--- config.mk ---
export PLATFORM = ihp-sg13g2
export DESIGN_NAME = keypad_scanner_flat
export DESIGN_NICKNAME = d
export VERILOG_FILES = /design/src/rtl/keypad_if.sv /design/src/rtl/keypad_scanner.sv /design/src/flat_wrapper.sv
export SDC_FILE = /design/constraint.sdc
export NUM_CORES = 1
export LEC_CHECK = 0
export BUFFER_PORTS_ARGS = -buffer_cell sg13g2_buf_2
export CORE_MARGIN = 22
export CORE_UTILIZATION = 40
export DETAILED_ROUTE_END_ITERATION = 8
export PLACE_DENSITY = 0.54
export SLEW_MARGIN = 20
export SYNTH_ARGS = -nofsm -noshare
export SYNTH_HDL_FRONTEND = slang
export SYNTH_SLANG_ARGS = --single-unit
--- constraint.sdc ---
create_clock -name clk -period 3.3 [get_ports clk]
set_input_delay 0.165 -clock clk [delete_from_list [all_inputs] [get_ports clk]]
set_output_delay 0.165 -clock clk [all_outputs]
set_load 0.05 [all_outputs]
--- src/rtl/keypad_if.sv ---
// keypad_if: keypad matrix lines (row/col) and key event outputs of keypad_scanner
interface keypad_if;
    logic [3:0] row;
    logic [3:0] col;
    logic [3:0] key_code;
    logic       key_valid;
    logic       key_held;
    modport master (input row, output col, key_code, key_valid, key_held);
    modport slave (output row, input col, key_code, key_valid, key_held);
endinterface

--- src/rtl/keypad_scanner.sv ---
// keypad_scanner: 4x4 matrix keypad scanner with debounce and one-cycle key strobe; define KEYPAD_REPEAT_EN for auto-repeat while held
module keypad_scanner #(
    parameter int SCAN_DIV     = 50000,
    parameter int DEBOUNCE_CNT = 20,
    parameter int REPEAT_DELAY = 500,
    parameter int REPEAT_RATE  = 100
) (
    input logic      clk,
    input logic      reset,
    keypad_if.master kp
);
    localparam logic [1:0] SCAN = 2'd0, DEBOUNCE = 2'd1, PRESSED = 2'd2;
    localparam int DW = $clog2(SCAN_DIV);
    localparam int CW = $clog2(DEBOUNCE_CNT + 1);
    localparam logic [63:0] KEY_MAP = 64'hDF0E_C987_B654_A321;
    logic [3:0] row_meta, row_sync, row_lat, code_lat, code, col, col_next, key_code;
    logic [DW-1:0] div;
    logic [CW-1:0] deb, rel;
    logic [1:0] state, ridx, cidx;
    logic tick, single, key_valid, key_held;
`ifdef KEYPAD_REPEAT_EN
    localparam int RW = $clog2((REPEAT_DELAY > REPEAT_RATE ? REPEAT_DELAY : REPEAT_RATE) + 1);
    logic [RW-1:0] rep;
    logic rep_phase;
`endif
    if (SCAN_DIV < 4 || DEBOUNCE_CNT < 1 || REPEAT_DELAY < 1 || REPEAT_RATE < 1) begin : g_param_check
        $error("keypad_scanner: parameter below its minimum");
    end
    // two-flop synchronizer for the asynchronous, pulled-up row lines
    always_ff @(posedge clk) begin
        row_meta <= reset ? 4'hF : kp.row;
        row_sync <= reset ? 4'hF : row_meta;
    end
    // sample tick, single-row detection and key lookup for the driven column
    always_comb begin
        tick     = div == DW'(SCAN_DIV - 1);
        single   = row_sync == 4'b1110 || row_sync == 4'b1101 || row_sync == 4'b1011 || row_sync == 4'b0111;
        ridx     = !row_sync[0] ? 2'd0 : !row_sync[1] ? 2'd1 : !row_sync[2] ? 2'd2 : 2'd3;
        cidx     = !col[0] ? 2'd0 : !col[1] ? 2'd1 : !col[2] ? 2'd2 : 2'd3;
        code     = KEY_MAP[{ridx, cidx, 2'b00} +: 4];
        col_next = {col[2:0], col[3]};
    end
    // dwell counter plus scan/debounce/held state machine, acting once per sample tick
    always_ff @(posedge clk) begin
        if (reset) begin
            div       <= '0;
            state     <= SCAN;
            col       <= 4'b1110;
            deb       <= '0;
            rel       <= '0;
            row_lat   <= '0;
            code_lat  <= '0;
            key_code  <= '0;
            key_valid <= 1'b0;
            key_held  <= 1'b0;
`ifdef KEYPAD_REPEAT_EN
            rep       <= '0;
            rep_phase <= 1'b0;
`endif
        end else begin
            key_valid <= 1'b0;
            div       <= tick ? '0 : div + 1'b1;
`ifdef KEYPAD_REPEAT_EN
            if (state != PRESSED) begin
                rep       <= '0;
                rep_phase <= 1'b0;
            end
`endif
            if (tick) begin
                case (state)
                    SCAN: begin
                        if (single) begin
                            row_lat  <= row_sync;
                            code_lat <= code;
                            if (DEBOUNCE_CNT == 1) begin
                                key_valid <= 1'b1;
                                key_code  <= code;
                                key_held  <= 1'b1;
                                rel       <= '0;
                                state     <= PRESSED;
                            end else begin
                                deb   <= CW'(1);
                                state <= DEBOUNCE;
                            end
                        end else col <= col_next;
                    end
                    DEBOUNCE: begin
                        if (row_sync == row_lat) begin
                            if (deb + 1'b1 == CW'(DEBOUNCE_CNT)) begin
                                key_valid <= 1'b1;
                                key_code  <= code_lat;
                                key_held  <= 1'b1;
                                rel       <= '0;
                                state     <= PRESSED;
                            end else deb <= deb + 1'b1;
                        end else begin
                            state <= SCAN;
                            col   <= col_next;
                        end
                    end
                    PRESSED: begin
                        if (row_sync == 4'hF) begin
`ifdef KEYPAD_REPEAT_EN
                            rep       <= '0;
                            rep_phase <= 1'b0;
`endif
                            if (rel + 1'b1 == CW'(DEBOUNCE_CNT)) begin
                                key_held <= 1'b0;
                                rel      <= '0;
                                state    <= SCAN;
                                col      <= col_next;
                            end else rel <= rel + 1'b1;
                        end else begin
                            rel <= '0;
`ifdef KEYPAD_REPEAT_EN
                            if ((!rep_phase && rep + 1'b1 == RW'(REPEAT_DELAY)) || (rep_phase && rep + 1'b1 == RW'(REPEAT_RATE))) begin
                                key_valid <= 1'b1;
                                rep       <= '0;
                                rep_phase <= 1'b1;
                            end else rep <= rep + 1'b1;
`endif
                        end
                    end
                    default: state <= SCAN;
                endcase
            end
        end
    end
    assign kp.col       = col;
    assign kp.key_code  = key_code;
    assign kp.key_valid = key_valid;
    assign kp.key_held  = key_held;
endmodule

--- src/flat_wrapper.sv ---
// flat-port wrapper written by rule: the top's interface ports become plain ports
module keypad_scanner_flat 
#(
    parameter int SCAN_DIV     = 50000,
    parameter int DEBOUNCE_CNT = 20,
    parameter int REPEAT_DELAY = 500,
    parameter int REPEAT_RATE  = 100
)
  (clk, reset, kp_row, kp_col, kp_key_code, kp_key_valid, kp_key_held);
  keypad_if kp_i ();
  input logic clk;
  input logic reset;
  input wire logic [$bits(kp_i.row)-1:0] kp_row;
  output wire logic [$bits(kp_i.col)-1:0] kp_col;
  output wire logic [$bits(kp_i.key_code)-1:0] kp_key_code;
  output wire logic [$bits(kp_i.key_valid)-1:0] kp_key_valid;
  output wire logic [$bits(kp_i.key_held)-1:0] kp_key_held;
  assign kp_i.row = kp_row;
  assign kp_col = kp_i.col;
  assign kp_key_code = kp_i.key_code;
  assign kp_key_valid = kp_i.key_valid;
  assign kp_key_held = kp_i.key_held;
  keypad_scanner #(.SCAN_DIV(SCAN_DIV), .DEBOUNCE_CNT(DEBOUNCE_CNT), .REPEAT_DELAY(REPEAT_DELAY), .REPEAT_RATE(REPEAT_RATE)) u_core (.clk(clk), .reset(reset), .kp(kp_i));
endmodule
# Word level (Yosys, flattened, before mapping)
# Index checks and enable logic that the tools add are counted.
dict set report totals {
  regBits 54
  in_bits 6
  out_inout_bits 10
}
dict set report op_classes {
  reduce_logical 16
  muxes 32
  bitwise 3
  n_addsub 3
  n_eq_ne 20
  shift 1
}
# cell count
set op_table {}
lappend op_table {{$shiftx A64 B7 Y4 const A} 1}
lappend op_table {{$mux W5} 7}
lappend op_table {{$pmux W5 S2} 2}
lappend op_table {{$mux W2} 9}
lappend op_table {{$add A16 B1 Y16 const B} 1}
lappend op_table {{$eq A16 B16 Y1 const B} 1}
lappend op_table {{$eq A4 B4 Y1 const B} 4}
lappend op_table {{$mux W4} 4}
lappend op_table {{$pmux W4 S3} 1}
lappend op_table {{$reduce_and A6 Y1} 2}
lappend op_table {{$add A5 B1 Y5 const B} 2}
lappend op_table {{$eq A5 B5 Y1 const B} 2}
lappend op_table {{$ne A2 B1 Y1 const B} 5}
lappend op_table {{$reduce_and A5 Y1} 2}
lappend op_table {{$reduce_and A4 Y1} 2}
lappend op_table {{$mux W1} 7}
lappend op_table {{$ne A2 B2 Y1 const B} 3}
lappend op_table {{$pmux W2 S3} 1}
lappend op_table {{$eq A4 B3 Y1 const B} 1}
lappend op_table {{$eq A4 B4 Y1} 1}
lappend op_table {{$reduce_bool A2 Y1} 2}
lappend op_table {{$reduce_or A4 Y1} 1}
lappend op_table {{$logic_or A1 B1 Y1} 3}
lappend op_table {{$ne A3 B3 Y1 const B} 1}
lappend op_table {{8 further kinds} 10}

# Depth between registers and ports, before layout
# Gate-level depths: netlist of run 1.
dict set report depth {
  ltp_word 6
  depth_mapped 8
  ltp_nobuf 6
}

# Worst setup path before layout of run 1
# Ideal clock, no wire load.
dict set report synth_path {
  kind {register to register}
  startpoint {reg u_core.div[0]}
  endpoint {reg u_core.div[14]}
  t_arrival_ns 1.156
  synth_period_minus_slack_ns 1.276
  setup_slack_ns 2.024
  setup_time_ns 0.120
  path_stages_with_launch 8
  required_time_ns 3.180
  n_path_buf 1
  path_cell_list {dfrbpq_1 > and4_1 > buf_8 > nand4_1 > nor2_2 > nand4_1 > xor2_1 > nor2_2}
}
dict set report synth_via {
  elab_chain_cells 2
}
# item line_no
set synth_lines {}
lappend synth_lines {{from (decl)} keypad_scanner.sv:17} ;# logic [DW-1:0] div;
lappend synth_lines {{from (signal assigned)} keypad_scanner.sv:62} ;# div <= tick ? '0 : div + 1'b1;
lappend synth_lines {{branches (longest 2 deep; another with $add A16 B1 Y16)} n/a}
# Parallel ways; which one is timed is not known.
# A chain may end at the register's enable or synchronous reset.

# Worst setup path after layout of run 1
dict set report layout_path {
  startpoint {reg u_core.row_sync[2]}
  endpoint {reg u_core.col[0], in the netlist u_core.kp.col[0]}
}
dict set report layout_via {
  elab_chain_cells 6
}
# item line_no
set layout_lines {}
lappend layout_lines {{from (decl)} keypad_scanner.sv:16} ;# logic [3:0] row_meta, row_sync, row_lat, code_lat, code, col, col_next, key_code;
lappend layout_lines {{from (signal assigned)} keypad_scanner.sv:32} ;# row_sync <= reset ? 4'hF : row_meta;
lappend layout_lines {{$eq A4 B4 Y1} keypad_scanner.sv:37} ;# single = row_sync == 4'b1110 || row_sync == 4'b1101 || row_sync == 4'b1011 || row_sync == 4'b0111;
lappend layout_lines {{$logic_or A1 B1 Y1 (3 in a row)} keypad_scanner.sv:37}
lappend layout_lines {{$ne A2 B2 Y1 (no line)} n/a}
lappend layout_lines {{$reduce_and A6 Y1 (no line) (*)} n/a}
lappend layout_lines {{to (signal assigned)} keypad_scanner.sv:85} ;# end else col <= col_next;
lappend layout_lines {{to (signal assigned)} keypad_scanner.sv:98} ;# col <= col_next;
lappend layout_lines {{to (signal assigned)} keypad_scanner.sv:111} ;# col <= col_next;
lappend layout_lines {{to (decl)} keypad_scanner.sv:16}
# Every way passes the cells marked *; elsewhere a longest branch is shown, timed or not.

==> results of run 1 <==
==> per-stage QoR <==
stage	total power, mW	worst slack [ns]	std cells	hold WS [ns]	util (%)
2_1_floorplan	0.918	2.02	371	0.266	-
3_3_place_gp	0.925	1.75	383	0.269	45.2
3_5_place_dp	0.925	1.76	383	0.269	45.2
4_1_cts	1.17	1.74	394	0.0808	46.3
5_1_grt	1.20	1.62	394	0.0626	46.3
6_report	1.16	1.72	394	0.0904	46.3
==> cells by family (layout without fill, tap and decap cells) <==
logic type                Yosys count  after routing  share of synthesized area (%)
and+or+nand+nor                   156            156                           27.0
DFF                                54             54                           50.8
AOI/OAI and AO/OA                  50             50                           9.17
buffers and inverters              31             54                           5.19
xor gates and xnor gates           20             20                           5.58
muxes                               6              6                           2.09
other                               1             54                          0.139
==> synth_stat cells, types with 4 or more instances <==
cell and instances:
nand2_1 31, xor2_1 7, inv_1 15, or2_1 15, dfrbpq_1 54, nor2b_1 5, and3_1 4, buf_1 9
nor2_1 36, nor4_1 6, and2_1 6, a21oi_1 26, nand3_1 21, mux2_1 6, o21ai_1 18, xnor2_1 13
nor3_1 9, nand4_1 8
==> routing by layer <==
layer / GRT usage [%] / vias up / wire length, µm
Metal5: 0 / - / 6
Metal3: 7.71 / 23 / 3610
Metal2: 11.0 / 952 / 4030
Metal4: 0 / 2 / 85
Metal1: - / 1219 / -
==> worst max-delay path: cells and delay by family, from the launching register on <==
kind                   cells  cell delay, ns
muxes                      2            0.36
buffers and inverters      1            0.15
DFF                        1            0.23
and+or+nand+nor            1            0.15
AOI/OAI and AO/OA          3            0.55
==> registers in the layout, indices dropped and copies added (netlist names) <==
register             cells
u_core.kp.key_valid      1
u_core.row_meta          4
u_core.rel               5
u_core.deb               5
u_core.kp.col            4
u_core.row_sync          4
u_core.kp.key_code       4
u_core.row_lat           4
u_core.code_lat          4
u_core.div              16
u_core.state             2
u_core.kp.key_held       1
==> path summary, 6_finish.rpt <==
path | start | to | slack, ns | depth (start not counted)
max | u_core.row_sync[2] | u_core.kp.col[0] | 1.72 | 7
min | kp_row[2] | u_core.row_meta[2] | 0.09 | 2
max reg2reg | u_core.row_sync[2] | u_core.kp.col[0] | 1.72 | 7
min reg2reg | u_core.row_meta[0] | u_core.row_sync[0] | 0.29 | 1
==> power breakdown <==
part | switching, mW | internal (mW)
clock | 0.140 | 0.103
combinational | 0.0232 | 0.0115
sequential | 0.00370 | 0.875
total | 0.167 | 0.989
==> final cells by class <==
type	instances	share of cell area [%]
flip-flops and latches	54	45.8
multi-input cells	232	39.5
tie cells	54	6.79
repair buffers	28	3.99
clock buffers	9	2.26
inverters	15	1.41
clock inverters	2	0.189
==> impl_summary.log, run 1 <==
INFO  metric postSynthAreaPerCell = between 15 and 20 µm²
INFO  metric critical_path.slowest_cell = o21ai_1
INFO  metric hpwl = 5960 µm
INFO  metric clk_path_buf_depth = 2
INFO  metric seq_area_frac_synth = between 50% and 60%
INFO  metric max_fanout_violation_count = 0
INFO  metric dr.first_iter.drc_count = 76
INFO  metric period_share = a little under half
INFO  metric via_count_of_the_first_global_routing_pass = between 2000 and 2500
INFO  metric initial_antenna_violation_count = 0
INFO  metric dieArea = approximately 25000 µm²
INFO  metric antenna_left = 0
INFO  metric timing.final.hold_violations = 0
INFO  metric number_of_detailed_route_iterations_in_the_first_pass = 4
INFO  metric layout_common_cells = dfrbpq_1, tiehi, nor2_1
INFO  metric area_of_the_multi_input_gates = ~2300 µm²
INFO  metric outcome = completed
INFO  metric clk_sinks = 54
INFO  metric area.sequential = 2650 µm²
INFO  metric synth.lib_cells_used.distinct = 32
INFO  metric floorplan.tapcells = 0
INFO  metric clk_pin_slew = ~0.05 ns
INFO  metric boundaryPins = 16
INFO  metric post-route-drc-count = 0
INFO  metric yosys.area.top_type_share = 50.8%
INFO  metric hold_path.class = input port to flip-flop
INFO  metric global_route.overflow_total = 0
INFO  metric period_needed = approximately 1.6 ns
INFO  metric post_detailed_route_wirelength_per_cell = 19.6 µm
INFO  metric numCtsBuffers = 9
INFO  metric grtUsageTotal = 4.59%
INFO  metric initial_core_util = 41.7%
INFO  metric crit_path_start_kind = flip-flop
INFO  metric dr_total_vias = ~2200
INFO  metric arrival = between 1.5 and 2 ns
INFO  metric yosysTopAreaCell = dfrbpq_1
INFO  metric worstSetupEndpointType = flip-flop
INFO  metric clk-insertion-delay-late = approximately 0.24 ns
INFO  metric ys_ff_latch = between 50 and 60
INFO  metric nets = 400
INFO  metric leakage = about 430 nW
INFO  metric coreArea = ~12000 µm²
INFO  metric gp_congestion = 0.477
INFO  metric setup.worst_path.class = flip-flop to flip-flop
INFO  metric areaGrowthSynthToFinish = 10.9%
INFO  metric floorplan.rows = 29
INFO  metric tns = 0 ns
INFO  metric finClkSkew = about 0.0059 ns
INFO  metric dieHeight = about 160 µm
INFO  metric ir_drop = ~1.7 mV
INFO  metric post_route_cells_drive_above_1_share = roughly 7.4%
INFO  metric grt_setup_unrepaired = no
INFO  metric die_x = 158 µm
INFO  metric clock_tree.htree_level_count = 3
INFO  metric cp_data_required_time = about 3.4 ns
INFO  metric wirelength = just under 8000 µm
INFO  metric antenna-diode-count = 0
INFO  metric vias_per_cell = 5.57
INFO  metric first_pass_grt_wire_length = between 10000 and 15000 µm
INFO  metric dpl-instance-area = 5630 µm²
INFO  metric worstPathMaxFanout = 5
INFO  metric timing_max_transition_violations_final = 0
INFO  metric tightest_slew = 0.384 ns
INFO  metric synthesized_instance_count = roughly 320
INFO  metric max_slew_margin = 84.7%
INFO  metric hold_buffer_count_at_cts = 0
INFO  metric critical_path.max_stage_delay = about 0.31 ns
INFO  metric yosysWarnings = 1
INFO  metric cts_root_buffer = buf_4
INFO  metric pwr_density_cell = around 200 nW/µm²
INFO  metric cts_repair_resize_count = 0
INFO  metric grt_start_max_net_pins = 9
INFO  metric fin_area = just under 6000 µm²
INFO  metric synth.cell_area = 5210 µm²
INFO  metric critical-path-top-cell-by-count = mux2_1
INFO  metric worstPathCellList = buf_1 -> and2_1 -> mux2_1 -> a21o_1 -> a21oi_1 -> o21ai_1 -> mux2_1
INFO  metric max_clock_freq = between 600 and 700 MHz
INFO  metric tritoncts = built
INFO  metric largest_cells_by_area_after_synthesis = dfrbpq_1, nor2_1, a21oi_1, nand2_1, nand3_1
INFO  metric cts_setup_buffers = 0
INFO  metric synth-main-ff-cell = dfrbpq_1
INFO  metric cap_viol_max_count = 0
INFO  metric count_of_buffers_inserted_at_the_top_level_ports = 15
INFO  metric fillCellCount = 781
INFO  metric finalSetupViolations = 0
(Power assumes the default switching activity.)
==> run 2, diff against run 1 <==
==> constraint.sdc (replaced) <==
create_clock -name clk -period 1.5 [get_ports clk]
set_input_delay 0.075 -clock clk [delete_from_list [all_inputs] [get_ports clk]]
set_output_delay 0.075 -clock clk [all_outputs]
set_load 0.05 [all_outputs]
==> run 2 against run 1 <==
Non-clock buffer count grew 19. Clock power is 120% higher. Utilization up 1.8 points. Sequential share of layout area down 1.7 points.
==> impl_summary.log, run 2 (synthesized netlist as in run 1, its figures left out) <==
INFO  metric outcome = completed
INFO  metric layout_common_cells = dfrbpq_1, tiehi, nor2_1
INFO  metric largest_register = u_core.div
INFO  metric hpwl = approximately 6000 µm
INFO  metric dieHeight = approximately 160 µm
INFO  metric crit_path_start_kind = flip-flop
INFO  metric finClkSkew = ~0.0065 ns
INFO  metric r2r_setup_slack = about 0.094 ns
INFO  metric post-route-drc-count = 0
INFO  metric worstPathMaxFanout = 7
INFO  metric tritoncts = built
INFO  metric tns = 0 ns
INFO  metric cap_viol_max_count = 0
INFO  metric via_count_of_the_first_global_routing_pass = 2276
INFO  metric global_route.overflow_total = 0
INFO  metric dr_wl_metal3 = roughly 3800 µm
INFO  metric antenna-diode-count = 0
INFO  metric grt_start_max_net_pins = 9
INFO  metric period_share = 93.7%
INFO  metric number_of_detailed_route_iterations_in_the_first_pass = 4
INFO  metric fin_area = ~6000 µm²
INFO  metric max_fanout_violation_count = 0
INFO  metric coreArea = ~12000 µm²
INFO  metric first_pass_grt_wire_length = 12900 µm
INFO  metric metal2_length = ~4100 µm
INFO  metric antenna_left = 0
INFO  metric clk_pin_slew = 0.05 ns
INFO  metric top_regs = u_core.div: 16 flops, u_core.deb: 5 flops, u_core.rel: 5 flops
INFO  metric finalSetupViolations = 0
INFO  metric cp_data_required_time = 1.63 ns
INFO  metric fillCellCount = between 700 and 800
INFO  metric grtUsageTotal = under 10%
INFO  metric cts_root_buffer = buf_4
INFO  metric wirelength = about 8000 µm
INFO  metric initial_antenna_violation_count = 0
INFO  metric gp_congestion = about 0.48
INFO  metric dr_total_vias = about 2200
INFO  metric clk_path_buf_depth = 2
INFO  metric post_route_cells_drive_above_1_share = ~8.7%
INFO  metric floorplan.rows = 29
INFO  metric numCtsBuffers = 9
INFO  metric dpl-instance-area = 5720 µm²
INFO  metric vias_per_cell = ~5.4
INFO  metric post-layout-total-power = roughly 2.6 mW
INFO  metric clock_tree.htree_level_count = 3
INFO  metric dieArea = 25000 µm²
INFO  metric clk-insertion-delay-late = roughly 0.24 ns
INFO  metric finished_core_util = 48.1%
INFO  metric arrival = approximately 1.5 ns
INFO  metric count_of_buffers_inserted_at_the_top_level_ports = 15
INFO  metric leakage = ~420 nW
INFO  metric initial_core_util = a little over two fifths
INFO  metric pwr_density_cell = 427 nW/µm²
INFO  metric die_x = about 160 µm
INFO  metric setup.worst_path.class = flip-flop to flip-flop
INFO  metric boundaryPins = 16
INFO  metric worstSetupEndpointType = flip-flop
INFO  metric nets = ~420
INFO  metric ir_drop = between 4 and 5 mV
INFO  metric period_needed = between 1 and 1.5 ns
INFO  metric metal4WireLength = just over 80 µm
INFO  metric timing.final.hold_violations = 0
INFO  metric grt_setup_unrepaired = no
INFO  metric tightest_slew = roughly 0.26 ns
INFO  metric areaGrowthSynthToFinish = 15.2%
INFO  metric max_clock_freq = 711 MHz
INFO  metric largest_register_ffs = 16
INFO  metric timing_max_transition_violations_final = 0
INFO  metric dr.first_iter.drc_count = between 90 and 100
INFO  metric clk_sinks = 54
INFO  metric max_slew_margin = approximately nine tenths
INFO  metric post_detailed_route_wirelength_per_cell = between 15 and 20 µm
INFO  metric hold_path.class = input port to flip-flop
INFO  metric floorplan.tapcells = 0
[run 2: cell count changes in the layout (fill, tap and decap cells not counted)]
cell           previous run  this run
buf_4                     9        10
buf_2                    15        18
nor4_2                    3         5
buf_8                     0         1
dlygate4sd3_1             0         4
buf_1                    13        23
nor4_1                    6         4
[run 2: worst max-delay path, stage by stage (launching register included)]
cell and delay [ns]:
dfrbpq_1 0.24, nand3_1 0.16, nor4_1 0.23, and3_1 0.19
and3_1 0.22, mux2_1 0.19, nor2b_1 0.07
[run 2: metrics by stage]
step | instances | hold slack (ns) | setup slack [ns]
6_report | 413 | 0.0174 | 0.0944
4_1_cts | 408 | 0.0101 | 0.0717
5_1_grt | 413 | 0.00795 | 0.00429
3_3_place_gp | 393 | 0.239 | 0.0876
3_5_place_dp | 393 | 0.240 | 0.0927
2_1_floorplan | 371 | 0.180 | 0.224
[run 2: cell type report]
type                    instances  area (µm²)  share of cell area (%)
flip-flops and latches         54        2650                    44.1
inverters                      15        81.6                    1.36
repair buffers                 47         434                    7.23
clock buffers                   9         131                    2.18
clock inverters                 2        10.9                   0.181
tie cells                      54         392                    6.53
multi-input cells             232        2300                    38.4
[run 2: report_power, final]
part / internal (mW) / switching (mW)
Clock: 0.226 / 0.312
Combinational: 0.0364 / 0.0532
Sequential: 1.92 / 0.00817
[run 2: worst paths after layout]
check,from,to,cells after the start
setup / recovery,u_core.div[0],u_core.code_lat[1],6
hold / removal,reset,u_core.deb[0],2
setup reg to reg,u_core.div[0],u_core.code_lat[1],6
hold reg to reg,u_core.row_meta[1],u_core.row_sync[1],1
[run 2: timing repair]
action                                  in CTS  in global routing
gates resized for setup                      0                  3
hold buffers                                 4                  0
setup buffers                                0                  5
hold endpoints to repair                     4                  0
endpoints found under the setup margin       0                  9
[run 2: layer usage]
metal   part of all wire, %  GRT usage (%)
Metal2                   52           10.7
Metal3                   47           7.98
Metal4                  1.0              0
Metal5                    0              0
==> run 3, diff against run 2 <==
--- a/config.mk
+++ b/config.mk
@@ -9,7 +9,7 @@
 export CORE_MARGIN = 22
 export CORE_UTILIZATION = 40
 export DETAILED_ROUTE_END_ITERATION = 8
-export PLACE_DENSITY = 0.54
+export PLACE_DENSITY = 0.59
 export SLEW_MARGIN = 20
 export SYNTH_ARGS = -nofsm -noshare
 export SYNTH_HDL_FRONTEND = slang
==> run 3 against run 2 <==
Utilization fell by 0.26 points. Non-clock buffer count shrank 4. Wire length increased by 0.54%. Power down 0.27%. Register-to-register slack got worse by 0.03 ns. Global-route usage rose by 0.24 points. Via count rose by 0.76%. Critical endpoint is now u_core.deb[3].
==> impl_summary.log, run 3 (synthesized netlist as in run 1, its figures left out) <==
INFO  metric outcome = completed
INFO  metric clock_tree.htree_level_count = 3
INFO  metric grt_start_max_net_pins = 9
INFO  metric global_route.overflow_total = 0
INFO  metric top_regs = u_core.div: 16 flops, u_core.deb: 5 flops, u_core.rel: 5 flops
INFO  metric dr_total_vias = about 2200
INFO  metric leakage = roughly 420 nW
INFO  metric hold_path.class = flip-flop to flip-flop
INFO  metric antenna_left = 0
INFO  metric final.hold.worst_slack = approximately 0.28 ns
INFO  metric cts_root_buffer = buf_4
INFO  metric dr.first_iter.drc_count = 63
INFO  metric r2r_start = u_core.row_sync[0]
INFO  metric vias_per_cell = 5.49
INFO  metric max_fanout_violation_count = 0
INFO  metric numCtsBuffers = 9
INFO  metric initial_core_util = 41.7%
INFO  metric power_frac_clock = a little over a fifth
INFO  metric finClkSkew = a little over 0.005 ns
INFO  metric worstPathMaxFanout = 7
INFO  metric finalSetupViolations = 0
INFO  metric share_comb_of_total_power = roughly 3.3%
INFO  metric coreArea = roughly 12000 µm²
INFO  metric first_pass_grt_wire_length = ~14000 µm
INFO  metric post_detailed_route_wirelength_per_cell = between 15 and 20 µm
INFO  metric boundaryPins = 16
INFO  metric antenna-diode-count = 0
INFO  metric clk_path_buf_depth = 2
INFO  metric pwr_density_cell = between 400 and 500 nW/µm²
INFO  metric clk-insertion-delay-late = roughly 0.24 ns
INFO  metric tritoncts = built
INFO  metric r2r_setup_slack = roughly 0.067 ns
INFO  metric critical_path.max_stage_delay = between 0.3 and 0.4 ns
INFO  metric grt_setup_unrepaired = yes
INFO  metric number_of_detailed_route_iterations_in_the_first_pass = 4
INFO  metric nets = about 420
INFO  metric cp_data_required_time = ~1.6 ns
INFO  metric grtUsageTotal = ~4.8%
INFO  metric period_share = between 90 and 100%
INFO  metric fin_area = 5970 µm²
INFO  metric max_slew_margin = between 80% and 90%
INFO  metric worst_hold_startpoint = u_core.row_meta[0]
INFO  metric clk_pin_slew = roughly 0.05 ns
INFO  metric netSwitchingPower = between 0.3 and 0.4 mW
INFO  metric floorplan.rows = 29
INFO  metric max_clock_freq = between 600 and 700 MHz
INFO  metric count_of_buffers_inserted_at_the_top_level_ports = 15
INFO  metric arrival = approximately 1.6 ns
INFO  metric p_sw_share = between 10 and 15%
INFO  metric period_needed = between 1 and 1.5 ns
INFO  metric dieArea = roughly 25000 µm²
INFO  metric cap_viol_max_count = 0
INFO  metric largest_register = u_core.div
INFO  metric power.internal = roughly 2.2 mW
INFO  metric hpwl = ~6100 µm
INFO  metric largest_register_ffs = 16
INFO  metric floorplan.tapcells = 0
INFO  metric timing_max_transition_violations_final = 0
INFO  metric worstSetupEndpointType = flip-flop
INFO  metric post-route-drc-count = 0
INFO  metric tightest_slew = roughly 0.38 ns
INFO  metric crit_path_start_kind = flip-flop
INFO  metric setup.worst_path.class = flip-flop to flip-flop
INFO  metric layout_common_cells = dfrbpq_1, tiehi, nor2_1
INFO  metric initial_antenna_violation_count = 0
INFO  metric via_count_of_the_first_global_routing_pass = 2400
INFO  metric crit_start = u_core.row_sync[0]
INFO  metric areaGrowthSynthToFinish = 14.6%
INFO  metric clk_sinks = between 50 and 60
INFO  metric dpl-instance-area = roughly 5700 µm²
INFO  metric pwr-share-seq = roughly 76%
INFO  metric dieHeight = about 160 µm
INFO  metric timing.final.hold_violations = 0
INFO  metric ir_drop = ~4.0 mV
INFO  metric die_x = about 160 µm
INFO  metric post-layout-total-power = 2.55 mW
INFO  metric worstPathCellList = buf_2 -> mux2_1 -> a221oi_1 -> or4_1 -> o21ai_1 -> a21oi_1
INFO  metric post_route_cells_drive_above_1_share = 8.56%
INFO  metric gp_congestion = a little under 0.5
INFO  metric critical_path.slowest_cell = a221oi_1
INFO  metric wirelength = 8070 µm
## run 3: changes by cell type in the layout (fill, tap and decap cells not counted), sizes merged
cell,previous run,this run
buf,52,47
dlygate4sd3,4,5
## run 3: metrics by stage
step	cells	utilization (%)	TNS [ns]	setup slack, ns
3_3_place_gp	391	45.7	0	0.0992
3_5_place_dp	391	45.7	0	0.0835
4_1_cts	407	47.5	0	0.0657
5_1_grt	409	47.8	-0.0598	-0.0356
6_report	409	47.8	0	0.0671
2_1_floorplan	371	-	0	0.224
## run 3: timing repair
action | CTS | global route
setup buffers | 0 | 2
setup endpoints to repair | 0 | 12
resized for setup | 0 | 3
endpoints found under the hold margin | 6 | 0
hold buffers | 5 | 0
## run 3: area by class of cell
type	count	area (µm²)
clock buffers	9	131
clock inverters	2	10.9
fillers	767	6500
inverters	15	81.6
multi-input cells	232	2320
flip-flops and latches	54	2650
tie cells	54	392
repair buffers	43	390
## run 3: power by group through the flow
stage               logic [mW]  clock network [mW]  registers, mW
CTS                     0.0833               0.563           1.93
detailed placement      0.0753                   0           1.96
global route            0.0976               0.614           1.93
floorplan               0.0624                   0           1.96
finish                  0.0849               0.534           1.93
global placement        0.0748                   0           1.96
## run 3: worst max-delay path: cells and delay by family (launching register included)
family | cells | cell delay, ns
compound gates | 3 | 0.49
buf+inv | 1 | 0.14
flops | 1 | 0.27
mux | 1 | 0.17
simple gates | 1 | 0.23
## run 3: final timing paths
| path | end | depth (start not counted) |
|---|---|---|
| max | u_core.deb[3] | 6 |
| min | u_core.row_sync[0] | 1 |
| max reg2reg | u_core.deb[3] | 6 |
| min reg2reg | u_core.row_sync[0] | 1 |
## run 3: layer usage
layer / wire [µm] / global-route usage, % / up-vias / part of all wire, %
Metal4: 118 / 0 / 0 / 1.5
Metal2: 4280 / 12.1 / 968 / 53
Metal3: 3660 / 7.80 / 30 / 45
Metal5: 0 / 0 / - / 0
Metal1: - / - / 1246 / -
